<file path="src/rtl/lcd_bus_responder.sv">
// HD44780-style LCD bus slave: DDRAM, address counter, busy timing and a checker port.
// Define LCD_RESP_4BIT_EN to add 4-bit (nibble) bus mode selected by the function-set DL bit.
module lcd_bus_responder #(
  parameter int BUSY_CYCLES  = 40,
  parameter int CLEAR_CYCLES = 1600
) (
  input  logic       clk,
  input  logic       rst,
  input  logic       lcd_e,
  input  logic       lcd_rs,
  input  logic       lcd_rw,
  input  logic [7:0] lcd_db_in,
  output logic [7:0] lcd_db_out,
  output logic       lcd_db_oe,
  output logic       busy,
  output logic       cmd_valid,
  output logic       cmd_rs,
  output logic [7:0] cmd_byte,
  output logic       err_busy_wr,
  input  logic [4:0] mon_addr,
  output logic [7:0] mon_char
);

  localparam int MAX_CYCLES = (CLEAR_CYCLES > BUSY_CYCLES) ? CLEAR_CYCLES : BUSY_CYCLES;
  localparam int CW         = $clog2(MAX_CYCLES + 1);

  // Stage 1/2 synchronize E; stage 3 holds the last value seen with E high,
  // so a detected fall uses bus values captured while E was still asserted.
  logic [2:0]      e_sync;
  logic [2:0]      rs_pipe;
  logic [2:0]      rw_pipe;
  logic [2:0][7:0] db_pipe;

  logic       fall;
  logic       rd_en;
  logic       s_rs;
  logic       s_rw;
  logic [7:0] s_db;

  logic [6:0]    ac, ac_n;
  logic          id, id_n;
  logic [2:0]    disp_ctrl, disp_n;
  logic [1:0]    func_nf, nf_n;
  logic [CW-1:0] busy_cnt, cnt_n;
  logic [7:0]    ddram [32];
  logic [4:0]    ac_idx;

  logic       go;
  logic       x_rs;
  logic       x_rw;
  logic [7:0] x_byte;
  logic       wr_en;
  logic       clr_all;
  logic       valid_n;
  logic       err_n;
  logic       crs_n;
  logic [7:0] cbyte_n;
  logic [7:0] rd_val;
  logic [7:0] rd_drive;

`ifdef LCD_RESP_4BIT_EN
  logic       mode_4bit, mode_n;
  logic       nib_hi, nib_hi_n;
  logic       nib_rs, nib_rs_n;
  logic       nib_rw, nib_rw_n;
  logic [3:0] nib_data, nib_data_n;
`endif

  // Row/column stepping: the 16-column rows are chained into one 32-cell ring.
  function automatic logic [6:0] ac_step(input logic [6:0] a, input logic up);
    logic [6:0] r;
    if (up) r = (a[3:0] == 4'hF) ? {~a[6], a[5:4], 4'h0} : {a[6:4], a[3:0] + 4'h1};
    else    r = (a[3:0] == 4'h0) ? {~a[6], a[5:4], 4'hF} : {a[6:4], a[3:0] - 4'h1};
    return r;
  endfunction

  assign fall   = e_sync[2] & ~e_sync[1];
  assign rd_en  = e_sync[1] & rw_pipe[1];
  assign s_rs   = rs_pipe[2];
  assign s_rw   = rw_pipe[2];
  assign s_db   = db_pipe[2];
  assign busy   = (busy_cnt != '0);
  assign ac_idx = {ac[6], ac[3:0]};
  assign rd_val = rs_pipe[1] ? ddram[ac_idx] : {busy, ac};

`ifdef LCD_RESP_4BIT_EN
  assign rd_drive = !mode_4bit ? rd_val :
                    nib_hi     ? {rd_val[7:4], 4'h0} : {rd_val[3:0], 4'h0};
`else
  assign rd_drive = rd_val;
`endif

  always_comb begin
    ac_n    = ac;
    id_n    = id;
    disp_n  = disp_ctrl;
    nf_n    = func_nf;
    cnt_n   = busy ? busy_cnt - CW'(1) : '0;
    wr_en   = 1'b0;
    clr_all = 1'b0;
    valid_n = 1'b0;
    err_n   = 1'b0;
    crs_n   = cmd_rs;
    cbyte_n = cmd_byte;
    go      = 1'b0;
    x_rs    = s_rs;
    x_rw    = s_rw;
    x_byte  = s_db;
`ifdef LCD_RESP_4BIT_EN
    mode_n     = mode_4bit;
    nib_hi_n   = nib_hi;
    nib_rs_n   = nib_rs;
    nib_rw_n   = nib_rw;
    nib_data_n = nib_data;
`endif

    if (fall) begin
`ifdef LCD_RESP_4BIT_EN
      if (mode_4bit && nib_hi) begin
        if (!s_rw && busy) begin
          err_n = 1'b1;
        end else begin
          nib_hi_n   = 1'b0;
          nib_rs_n   = s_rs;
          nib_rw_n   = s_rw;
          nib_data_n = s_db[7:4];
        end
      end else if (mode_4bit) begin
        go       = 1'b1;
        nib_hi_n = 1'b1;
        x_rs     = nib_rs;
        x_rw     = nib_rw;
        x_byte   = {nib_data, s_db[7:4]};
      end else
`endif
      if (!s_rw && busy) err_n = 1'b1;
      else               go    = 1'b1;
    end

    if (go) begin
      if (x_rw) begin
        if (x_rs) ac_n = ac_step(ac, id);
      end else begin
        valid_n = 1'b1;
        crs_n   = x_rs;
        cbyte_n = x_byte;
        cnt_n   = CW'(BUSY_CYCLES);
        if (x_rs) begin
          wr_en = 1'b1;
          ac_n  = ac_step(ac, id);
        end else begin
          casez (x_byte)
            8'b1???????: ac_n = x_byte[6:0];
            8'b01??????: ;
            8'b001?????: begin
              nf_n = x_byte[3:2];
`ifdef LCD_RESP_4BIT_EN
              mode_n = ~x_byte[4];
`endif
            end
            8'b0001????: if (!x_byte[3]) ac_n = ac_step(ac, x_byte[2]);
            8'b00001???: disp_n = x_byte[2:0];
            8'b000001??: id_n = x_byte[1];
            8'b0000001?: begin
              ac_n  = '0;
              cnt_n = CW'(CLEAR_CYCLES);
            end
            8'b00000001: begin
              ac_n    = '0;
              id_n    = 1'b1;
              clr_all = 1'b1;
              cnt_n   = CW'(CLEAR_CYCLES);
            end
            default: ;
          endcase
        end
      end
    end
  end

  always_ff @(posedge clk or posedge rst) begin
    if (rst) begin
      e_sync      <= '0;
      rs_pipe     <= '0;
      rw_pipe     <= '0;
      db_pipe     <= '0;
      ac          <= '0;
      id          <= 1'b1;
      disp_ctrl   <= '0;
      func_nf     <= '0;
      busy_cnt    <= '0;
      cmd_valid   <= 1'b0;
      cmd_rs      <= 1'b0;
      cmd_byte    <= '0;
      err_busy_wr <= 1'b0;
      lcd_db_oe   <= 1'b0;
      lcd_db_out  <= '0;
    end else begin
      e_sync      <= {e_sync[1:0], lcd_e};
      rs_pipe     <= {rs_pipe[1:0], lcd_rs};
      rw_pipe     <= {rw_pipe[1:0], lcd_rw};
      db_pipe     <= {db_pipe[1:0], lcd_db_in};
      ac          <= ac_n;
      id          <= id_n;
      disp_ctrl   <= disp_n;
      func_nf     <= nf_n;
      busy_cnt    <= cnt_n;
      cmd_valid   <= valid_n;
      cmd_rs      <= crs_n;
      cmd_byte    <= cbyte_n;
      err_busy_wr <= err_n;
      lcd_db_oe   <= rd_en;
      lcd_db_out  <= rd_en ? rd_drive : 8'h00;
    end
  end

`ifdef LCD_RESP_4BIT_EN
  always_ff @(posedge clk or posedge rst) begin
    if (rst) begin
      mode_4bit <= 1'b0;
      nib_hi    <= 1'b1;
      nib_rs    <= 1'b0;
      nib_rw    <= 1'b0;
      nib_data  <= '0;
    end else begin
      mode_4bit <= mode_n;
      nib_hi    <= nib_hi_n;
      nib_rs    <= nib_rs_n;
      nib_rw    <= nib_rw_n;
      nib_data  <= nib_data_n;
    end
  end
`endif

  // The monitor read samples the array before this cycle's write lands.
  always_ff @(posedge clk or posedge rst) begin
    if (rst) begin
      for (int i = 0; i < 32; i++) ddram[i] <= 8'h20;
      mon_char <= '0;
    end else begin
      if (clr_all) begin
        for (int i = 0; i < 32; i++) ddram[i] <= 8'h20;
      end else if (wr_en) begin
        ddram[ac_idx] <= x_byte;
      end
      mon_char <= ddram[mon_addr];
    end
  end

endmodule
</file>
<file path="config.mk">
export PLATFORM = asap7
export DESIGN_NAME = lcd_bus_responder
export DESIGN_NICKNAME = d
export VERILOG_FILES = /design/src/rtl/lcd_bus_responder.sv
export SDC_FILE = /design/constraint.sdc
export NUM_CORES = 1
export LEC_CHECK = 0
export BUFFER_PORTS_ARGS = -buffer_cell BUFx4_ASAP7_75t_R
export CORE_ASPECT_RATIO = 1.5
export CORE_UTILIZATION = 40
export CORNER = BC
export DETAILED_ROUTE_END_ITERATION = 10
export MAX_ROUTING_LAYER = M5
export PLACE_DENSITY = 0.64
export SYNTH_ARGS = -nofsm -noshare
export SYNTH_HDL_FRONTEND = slang
export SYNTH_SLANG_ARGS = --single-unit
</file>
<file path="constraint.sdc">
# times in ps, capacitances in fF
create_clock -name clk -period 1760 [get_ports clk]
set_input_delay 352 -clock clk [delete_from_list [all_inputs] [get_ports clk]]
set_output_delay 352 -clock clk [all_outputs]
set_load 2 [all_outputs]
</file>
==> impl_table.tex, run 1 <==
\begin{tabular}{lr}
\hline
Metric & Value \\
\hline
\multicolumn{2}{l}{\textbf{Critical path}} \\
\quad Required time worst endpoint & 1822 ps \\
\quad Cell breakdown of the critical path & BUFx4 -> INVx1 -> OA211x2 -> OR3x1 -> OA211x2 -> OR3x1 -> OA21x2 \\
\quad Crit end category & flip-flop \\
\quad Critical path peak fanout & 65 \\
\quad Critical path startpoint category & input pin \\
\quad Crit Path Class & in -> reg \\
\quad Slowest Stage Delay on Critical Path & 136 ps \\
\quad Cell at the slowest stage of the critical path & INVx1 \\
\quad Data arrival time of the critical path & 730 ps \\
\quad Worst setup slack for register-to-register paths & 1257 ps \\
\multicolumn{2}{l}{\textbf{Timing}} \\
\quad Final Hold Vio Count & 0 \\
\quad Timing-limited maximum frequency & approximately 1500 MHz \\
\quad Final worst-path cycle share & 38.0\% \\
\quad Sum of negative setup slack & 0 ps \\
\quad Pins Over Slew Limit & 0 \\
\quad Largest clock skew in the final design & 9.05 ps \\
\quad Worst setup slack after layout & 1092 ps \\
\quad Worst-margin pin slew & 312 ps \\
\quad Final setup violation count & 0 \\
\quad Setup repair after global routing missed its margin & no \\
\quad Hold Worst Slack & about 28 ps \\
\quad Final worst path period need & 668 ps \\
\quad Max transition margin & $\sim$2.5\% \\
\multicolumn{2}{l}{\textbf{Floorplanning}} \\
\quad DIE AREA & a little under 900 um\^{}2 \\
\quad Placeable core area & 748 um\^{}2 \\
\quad Die H & between 30 and 40 um \\
\quad Number of rows in the core area & approximately 120 \\
\quad Effective utilization at floorplan & 40.3\% \\
\quad IO Count & 47 \\
\quad Width of the die & between 20 and 25 um \\
\multicolumn{2}{l}{\textbf{Place}} \\
\quad Buffers added on ports & between 40 and 50 \\
\quad DP HPWL & 6270 um \\
\quad Placement-stage cell area & 314 um\^{}2 \\
\quad Weighted congestion reported at the end of routability-driven placement & 0.757 \\
\quad Total placed cells including tap cells & about 2700 \\
\quad Worst slack, placed & 1067 ps \\
\multicolumn{2}{l}{\textbf{Global route}} \\
\quad Number of global-route vias before repair & between 15000 and 20000 \\
\quad Global-route usage over all layers & 16.5\% \\
\quad Global-route wire length before repair & $\sim$13000 um \\
\quad Maximum number of pins on one net before global-route repair & 130 \\
\quad Total global routing overflow & 0 \\
\multicolumn{2}{l}{\textbf{Clock tree}} \\
\quad Clock latency reported for the late side of the worst-skew pair & 72 ps \\
\quad Number of levels the H-tree was split into & 1 \\
\quad Postcts setup bufs & 0 \\
\quad Worst-case clock buffer depth & 3 \\
\quad CTS tree & built \\
\quad Clock tree root driver cell & BUFx8 \\
\quad Number of gates given a new drive strength after cts & 0 \\
\quad Number of buffers inserted during clock tree synthesis & 18 \\
\quad Register clock-pin slew on the reported worst setup and hold paths & 14 ps \\
\quad Number of buffers inserted for hold repair after clock tree synthesis & 0 \\
\quad Clk sinks & 336 \\
\multicolumn{2}{l}{\textbf{Yosys}} \\
\quad Share of synthesized area occupied by flip-flops and latches & 42.2\% \\
\quad Top\_reg\_cell synth & DFFASRHQNx1 \\
\quad Syn\_area\_per\_cell & 0.132 um\^{}2 \\
\quad Flops \& latches, synth & 336 \\
\quad Post-synthesis cell type count & 37 \\
\quad Synthesized area & 302 um\^{}2 \\
\quad Post-Synthesis Cells & around 2300 \\
\quad Share of flip-flops with an asynchronous set or reset after synthesis & 100\% \\
\quad Yosys warning total & 1 \\
\multicolumn{2}{l}{\textbf{Cells and area}} \\
\quad Most frequent cells in the layout & DFFASRHQNx1 (336), TIEHIx1 (336), NAND2x1 (312) \\
\quad Area growth, synth to finish & 6.51\% \\
\quad Final Instance Area & 321 um\^{}2 \\
\quad Fin cells & around 2800 \\
\quad Core Util, Final & 42.9\% \\
\quad Ratio of cells with drive above 1 in the final layout & 20.2\% \\
\quad Diode count & 0 \\
\quad Number of fillers in the final layout & 3777 \\
\quad Net total in the final layout & 2516 \\
\multicolumn{2}{l}{\textbf{Worst hold path}} \\
\quad Class of the most critical hold timing path & reg -> reg \\
\multicolumn{2}{l}{\textbf{Drt}} \\
\quad Overall via count from detail\_route & around 24000 \\
\quad Via density per instance & 8.62 \\
\quad Drc violations & 0 \\
\quad DRT Wirelength & 9420 um \\
\quad Iter 0 DRT Violations & 818 \\
\quad Pre-antenna DRT Iters & 6 \\
\quad Average routed wire per standard cell & 3.42 um \\
\quad Final ANT Viol Nets & 0 \\
\multicolumn{2}{l}{\textbf{Status}} \\
\quad Status & complete, no violations \\
\multicolumn{2}{l}{\textbf{Power and ir drop}} \\
\quad Pwr per Cell Area & 2320 nW/um\^{}2 \\
\quad Worst vdd rail ir drop & 1.22 mV \\
\quad Leak Pwr & $\sim$170 nW \\
\quad Total power & 0.746 mW \\
\multicolumn{2}{l}{\textbf{Run}} \\
\quad Max-cap violations & 0 \\
\hline
\end{tabular}
## area by class of cell
class                           count  area [um^2]  share of cell area [%]
Inverter                          233         10.3                    3.20
Tie cell                          336         14.7                    4.57
Clock inverter                      5        0.423                   0.132
Multi-Input combinational cell   1504          148                    45.9
Sequential cell                   336          127                    39.6
Clock buffer                       26         6.85                    2.13
Tap cell                          248         7.23                    2.25
Timing Repair Buffer               69         6.95                    2.16
## metal layers
metal,vias up,global-route usage [%],wire [um]
M1,7935,-,-
M2,13700,26.5,2880
M3,1923,29.1,5170
M4,189,1.28,891
M5,0,4.18,481
M6,0,-,0
M7,-,-,0
## where the power goes
part / switching (mW) / internal, mW
combinational: 0.167 / 0.144
clock: 0.105 / 0.111
sequential: 0.0253 / 0.194
total: 0.297 / 0.449
## cell usage after synthesis (11+ instances only)
library cell	n	share of area, %
DFFASRHQNx1	336	42
NAND2x1	312	9.0
OA211x2	273	11
AO21x1	247	7.2
INVx1	232	3.4
OR3x1	185	5.4
BUFx2	175	4.2
OAI21x1	125	4.8
AND3x1	114	3.3
OA21x2	72	2.4
NOR2x1	64	1.9
AND2x2	39	1.1
BUFx3	28	0.81
OR4x1	13	0.44
AO32x1	11	0.43
## cells by family after synthesis
group | Yosys count | share of synthesized area [%]
flops | 336 | 42.2
buf+inv | 444 | 8.86
simple gates | 750 | 22.2
other cells | 1 | 0.0145
xor+xnor | 10 | 0.531
compound gates | 744 | 26.2
## sequential cells by signal (all words and copies together), names as in the netlist, 3 cells and up
name,count
rs_pipe,3
db_pipe,16
lcd_db_out,8
mon_char,8
rw_pipe,3
cmd_byte,8
busy_cnt,11
e_sync,3
s_db,8
ac,7
ddram,256
## critical path, delay by kind of cell
family	cells	cell delay, ps
AO/OA/AOI/OAI	3	121
buffers and inverters	2	166
AND/OR/NAND/NOR	2	43
## final timing paths
kind	start	end	depth (start not counted)
worst max-delay path	mon_addr[0]	mon_char[7]$_DFF_PP0_	7
worst min-delay path	db_pipe[8]$_DFF_PP0_	s_db[0]$_DFF_PP0_	1
worst max register to register	ac[1]$_DFFE_PP0P_	lcd_db_out[4]$_DFF_PP0_	6
worst min register to register	db_pipe[8]$_DFF_PP0_	s_db[0]$_DFF_PP0_	1
max in group asynchronous	rst	id$_DFFE_PP1P_	3
min in group asynchronous	rst	s_db[0]$_DFF_PP0_	2
No activity file was read; power rests on OpenSTA's default activity.
==> run 2: changes to the inputs <==
--- a/config.mk
+++ b/config.mk
@@ -11,7 +11,7 @@
 export CORNER = BC
 export DETAILED_ROUTE_END_ITERATION = 10
 export MAX_ROUTING_LAYER = M5
-export PLACE_DENSITY = 0.64
+export PLACE_DENSITY = 0.66
 export SYNTH_ARGS = -nofsm -noshare
 export SYNTH_HDL_FRONTEND = slang
 export SYNTH_SLANG_ARGS = --single-unit
==> constraint.sdc (replaced) <==
# times in ps, capacitances in fF
create_clock -name clk -period 605 [get_ports clk]
set_input_delay 121 -clock clk [delete_from_list [all_inputs] [get_ports clk]]
set_output_delay 121 -clock clk [all_outputs]
set_load 2 [all_outputs]
==> run 2 against run 1 <==
Net effect: the run now ends with slew limit unresolved; non-clock buffer count is 6 higher; clock power rose to 2.8 times the previous value; cell count is 0.22% higher; clock-buffer cell count decreased by 3; critical endpoint is now lcd_db_out[7]$_DFF_PP0_; largest cell class unchanged.
==> impl_table.tex, run 2 (synthesis gave the netlist of run 1 again) <==
\begin{tabular}{lr}
\hline
Metric & Value \\
\hline
\multicolumn{2}{l}{\textbf{Timing}} \\
\quad Pins Over Slew Limit & 19 (+19) \\
\quad Max transition margin & -1.43\% (-3.9 points) \\
\quad Worst-margin pin slew & 325 ps (+12.6 ps) \\
\quad Setup repair after global routing missed its margin & no \\
\quad Timing-limited maximum frequency & between 2000 and 2500 MHz \\
\quad Final setup violation count & 0 (unchanged) \\
\quad Final Hold Vio Count & 0 (unchanged) \\
\quad Final worst path period need & 432 ps \\
\quad Largest clock skew in the final design & 10.3 ps (+1.27 ps) \\
\quad Sum of negative setup slack & 0 ps (unchanged) \\
\quad Final worst-path cycle share & between 70\% and 80\% \\
\multicolumn{2}{l}{\textbf{Clock tree}} \\
\quad Postcts setup bufs & 0 (unchanged) \\
\quad Number of buffers inserted during clock tree synthesis & 18 (unchanged) \\
\quad Number of levels the H-tree was split into & 1 (unchanged) \\
\quad Number of gates given a new drive strength after cts & 0 (unchanged) \\
\quad Worst-case clock buffer depth & 3 (unchanged) \\
\quad Register clock-pin slew on the reported worst setup and hold paths & 18 ps (+4 ps) \\
\quad Clk sinks & 336 (unchanged) \\
\quad Number of buffers inserted for hold repair after clock tree synthesis & 0 (unchanged) \\
\quad CTS tree & built \\
\quad Clock tree root driver cell & BUFx8 \\
\quad Clock latency reported for the late side of the worst-skew pair & 73 ps (about the same) \\
\multicolumn{2}{l}{\textbf{Floorplanning}} \\
\quad Width of the die & 24.4 um (unchanged) \\
\quad Number of rows in the core area & 124 (unchanged) \\
\quad Die H & 35.6 um (unchanged) \\
\quad Effective utilization at floorplan & 40.3\% (unchanged) \\
\quad DIE AREA & 871 um\^{}2 (unchanged) \\
\quad Placeable core area & 748 um\^{}2 (unchanged) \\
\quad IO Count & 47 (unchanged) \\
\multicolumn{2}{l}{\textbf{Global route}} \\
\quad Total global routing overflow & 0 (unchanged) \\
\quad Number of global-route vias before repair & 20200 (+2.4\%) \\
\quad Maximum number of pins on one net before global-route repair & 117 (-10\%) \\
\quad Global-route wire length before repair & 13000 um (-2.2\%) \\
\quad Global-route usage over all layers & 16.0\% (-0.47 points) \\
\multicolumn{2}{l}{\textbf{Critical path}} \\
\quad Required time worst endpoint & 672 ps (-1150 ps) \\
\quad Crit Path Class & reg -> reg \\
\quad Crit end category & flip-flop \\
\quad Critical path startpoint category & flip-flop \\
\quad Critical path peak fanout & 93 (+43\%) \\
\quad Cell count of the worst reg-to-reg path & 7 (+1) \\
\quad Data arrival time of the critical path & 499 ps (-231 ps) \\
\multicolumn{2}{l}{\textbf{Cells and area}} \\
\quad Registers with the most flip-flops & ddram: 256 flops, db\_pipe: 16 flops, busy\_cnt: 11 flops \\
\quad Net total in the final layout & 2522 (+0.24\%) \\
\quad Area growth, synth to finish & 6.73\% \\
\quad Max FFs per register & 256 (unchanged) \\
\quad Largest register by flop count & ddram \\
\quad Ratio of cells with drive above 1 in the final layout & 20.4\% (+0.19 points) \\
\quad Most frequent cells in the layout & DFFASRHQNx1 (336), TIEHIx1 (336), NAND2x1 (312) \\
\quad Diode count & 0 (unchanged) \\
\quad Fin cells & 2763 (+0.22\%) \\
\multicolumn{2}{l}{\textbf{Place}} \\
\quad Total placed cells including tap cells & 2732 (+0.22\%) \\
\quad Weighted congestion reported at the end of routability-driven placement & 0.759 (+0.18\%) \\
\quad Buffers added on ports & 46 (unchanged) \\
\quad DP HPWL & 6140 um (-2.0\%) \\
\multicolumn{2}{l}{\textbf{Drt}} \\
\quad DRT Wirelength & 9130 um (-3.1\%) \\
\quad DR WL M3 & 4870 um (-5.8\%) \\
\quad Routed length on M4 & 1000 um (+12\%) \\
\quad Drc violations & 0 (unchanged) \\
\quad Wl on M2 & 2730 um (-5.2\%) \\
\quad Iter 0 DRT Violations & 712 (-13\%) \\
\quad Pre-antenna DRT Iters & 4 (-2) \\
\quad Via density per instance & 8.54 (-0.92\%) \\
\quad Overall via count from detail\_route & 23600 (-0.71\%) \\
\quad Average routed wire per standard cell & 3.31 um (-3.3\%) \\
\quad Final ANT Viol Nets & 0 (unchanged) \\
\multicolumn{2}{l}{\textbf{Power and ir drop}} \\
\quad Pwr per Cell Area & 6620 nW/um\^{}2 (+190\%) \\
\quad Worst vdd rail ir drop & 3.83 mV (+210\%) \\
\quad Leak Pwr & 169 nW (+0.23\%) \\
\multicolumn{2}{l}{\textbf{Worst hold path}} \\
\quad Cell depth of the worst hold path & 1 (unchanged) \\
\quad Class of the most critical hold timing path & reg -> reg \\
\multicolumn{2}{l}{\textbf{Status}} \\
\quad Status & finished, violations left \\
\quad Violations in the final reports & slew limit \\
\multicolumn{2}{l}{\textbf{Run}} \\
\quad Max-cap violations & 0 (unchanged) \\
\hline
\end{tabular}
## run 2: changes by cell type in the layout (fill, tap and decap cells not counted), sizes merged
cell and change:
BUF +3, CKINVDC +1, INV +2
## run 2: worst max-delay path, stage by stage (launching register included)
cell and delay, ps:
DFFASRHQNx1 59, BUFx6f 35, BUFx6f 44, OA211x2 68, AO21x1 21, AO222x2 30
OR3x1 27, OA211x2 31
## run 2: path summary, 6_finish.rpt
check | startpoint | end | slack (ps)
max | ac[1]$_DFFE_PP0P_ | lcd_db_out[7]$_DFF_PP0_ | 173
min | db_pipe[6]$_DFF_PP0_ | db_pipe[14]$_DFF_PP0_ | 24
max reg2reg | ac[1]$_DFFE_PP0P_ | lcd_db_out[7]$_DFF_PP0_ | 173
min reg2reg | db_pipe[6]$_DFF_PP0_ | db_pipe[14]$_DFF_PP0_ | 24
max in group asynchronous | rst | ddram[245]$_DFFE_PP1P_ | 335
min in group asynchronous | rst | db_pipe[0]$_DFF_PP0_ | 65
## run 2: area by class of cell
type	count	area (um^2)
repair buffers	75	7.77
tie cells	336	14.7
clock buffers	23	6.11
multi-input cells	1504	148
well taps	248	7.23
fillers	3721	426
flip-flops and latches	336	127
clock inverters	8	0.991
inverters	233	10.3
## run 2: where the power goes
group | switching [mW] | leakage, nW | internal (mW) | total (mW)
Combinational | 0.514 | 128 | 0.404 | 0.918
Clock | 0.311 | 6.65 | 0.292 | 0.603
Sequential | 0.0473 | 34.6 | 0.564 | 0.611
## run 2: stage by stage
stage          hold WS (ps)  util (%)  cell area, um^2  setup WS, ps  total power, mW
2_1_floorplan          30.8         -              316          27.5             1.37
4_1_cts                22.9      43.0              322           199             2.10
3_5_place_dp           31.1      42.1              315           210             1.51
3_3_place_gp           31.0      42.1              315           213             1.50
6_report               24.0      43.0              322           173             2.13
5_1_grt                23.9      43.0              322           143             2.18
## run 2: per-layer routing
layer	part of all wire, %	global-route usage (%)	vias to the layer above
M7	0	-	-
M6	0	-	0
M5	5.9	4.76	0
M4	11	1.75	207
M3	53	27.6	2070
M2	30	25.5	13400
M1	-	-	7947
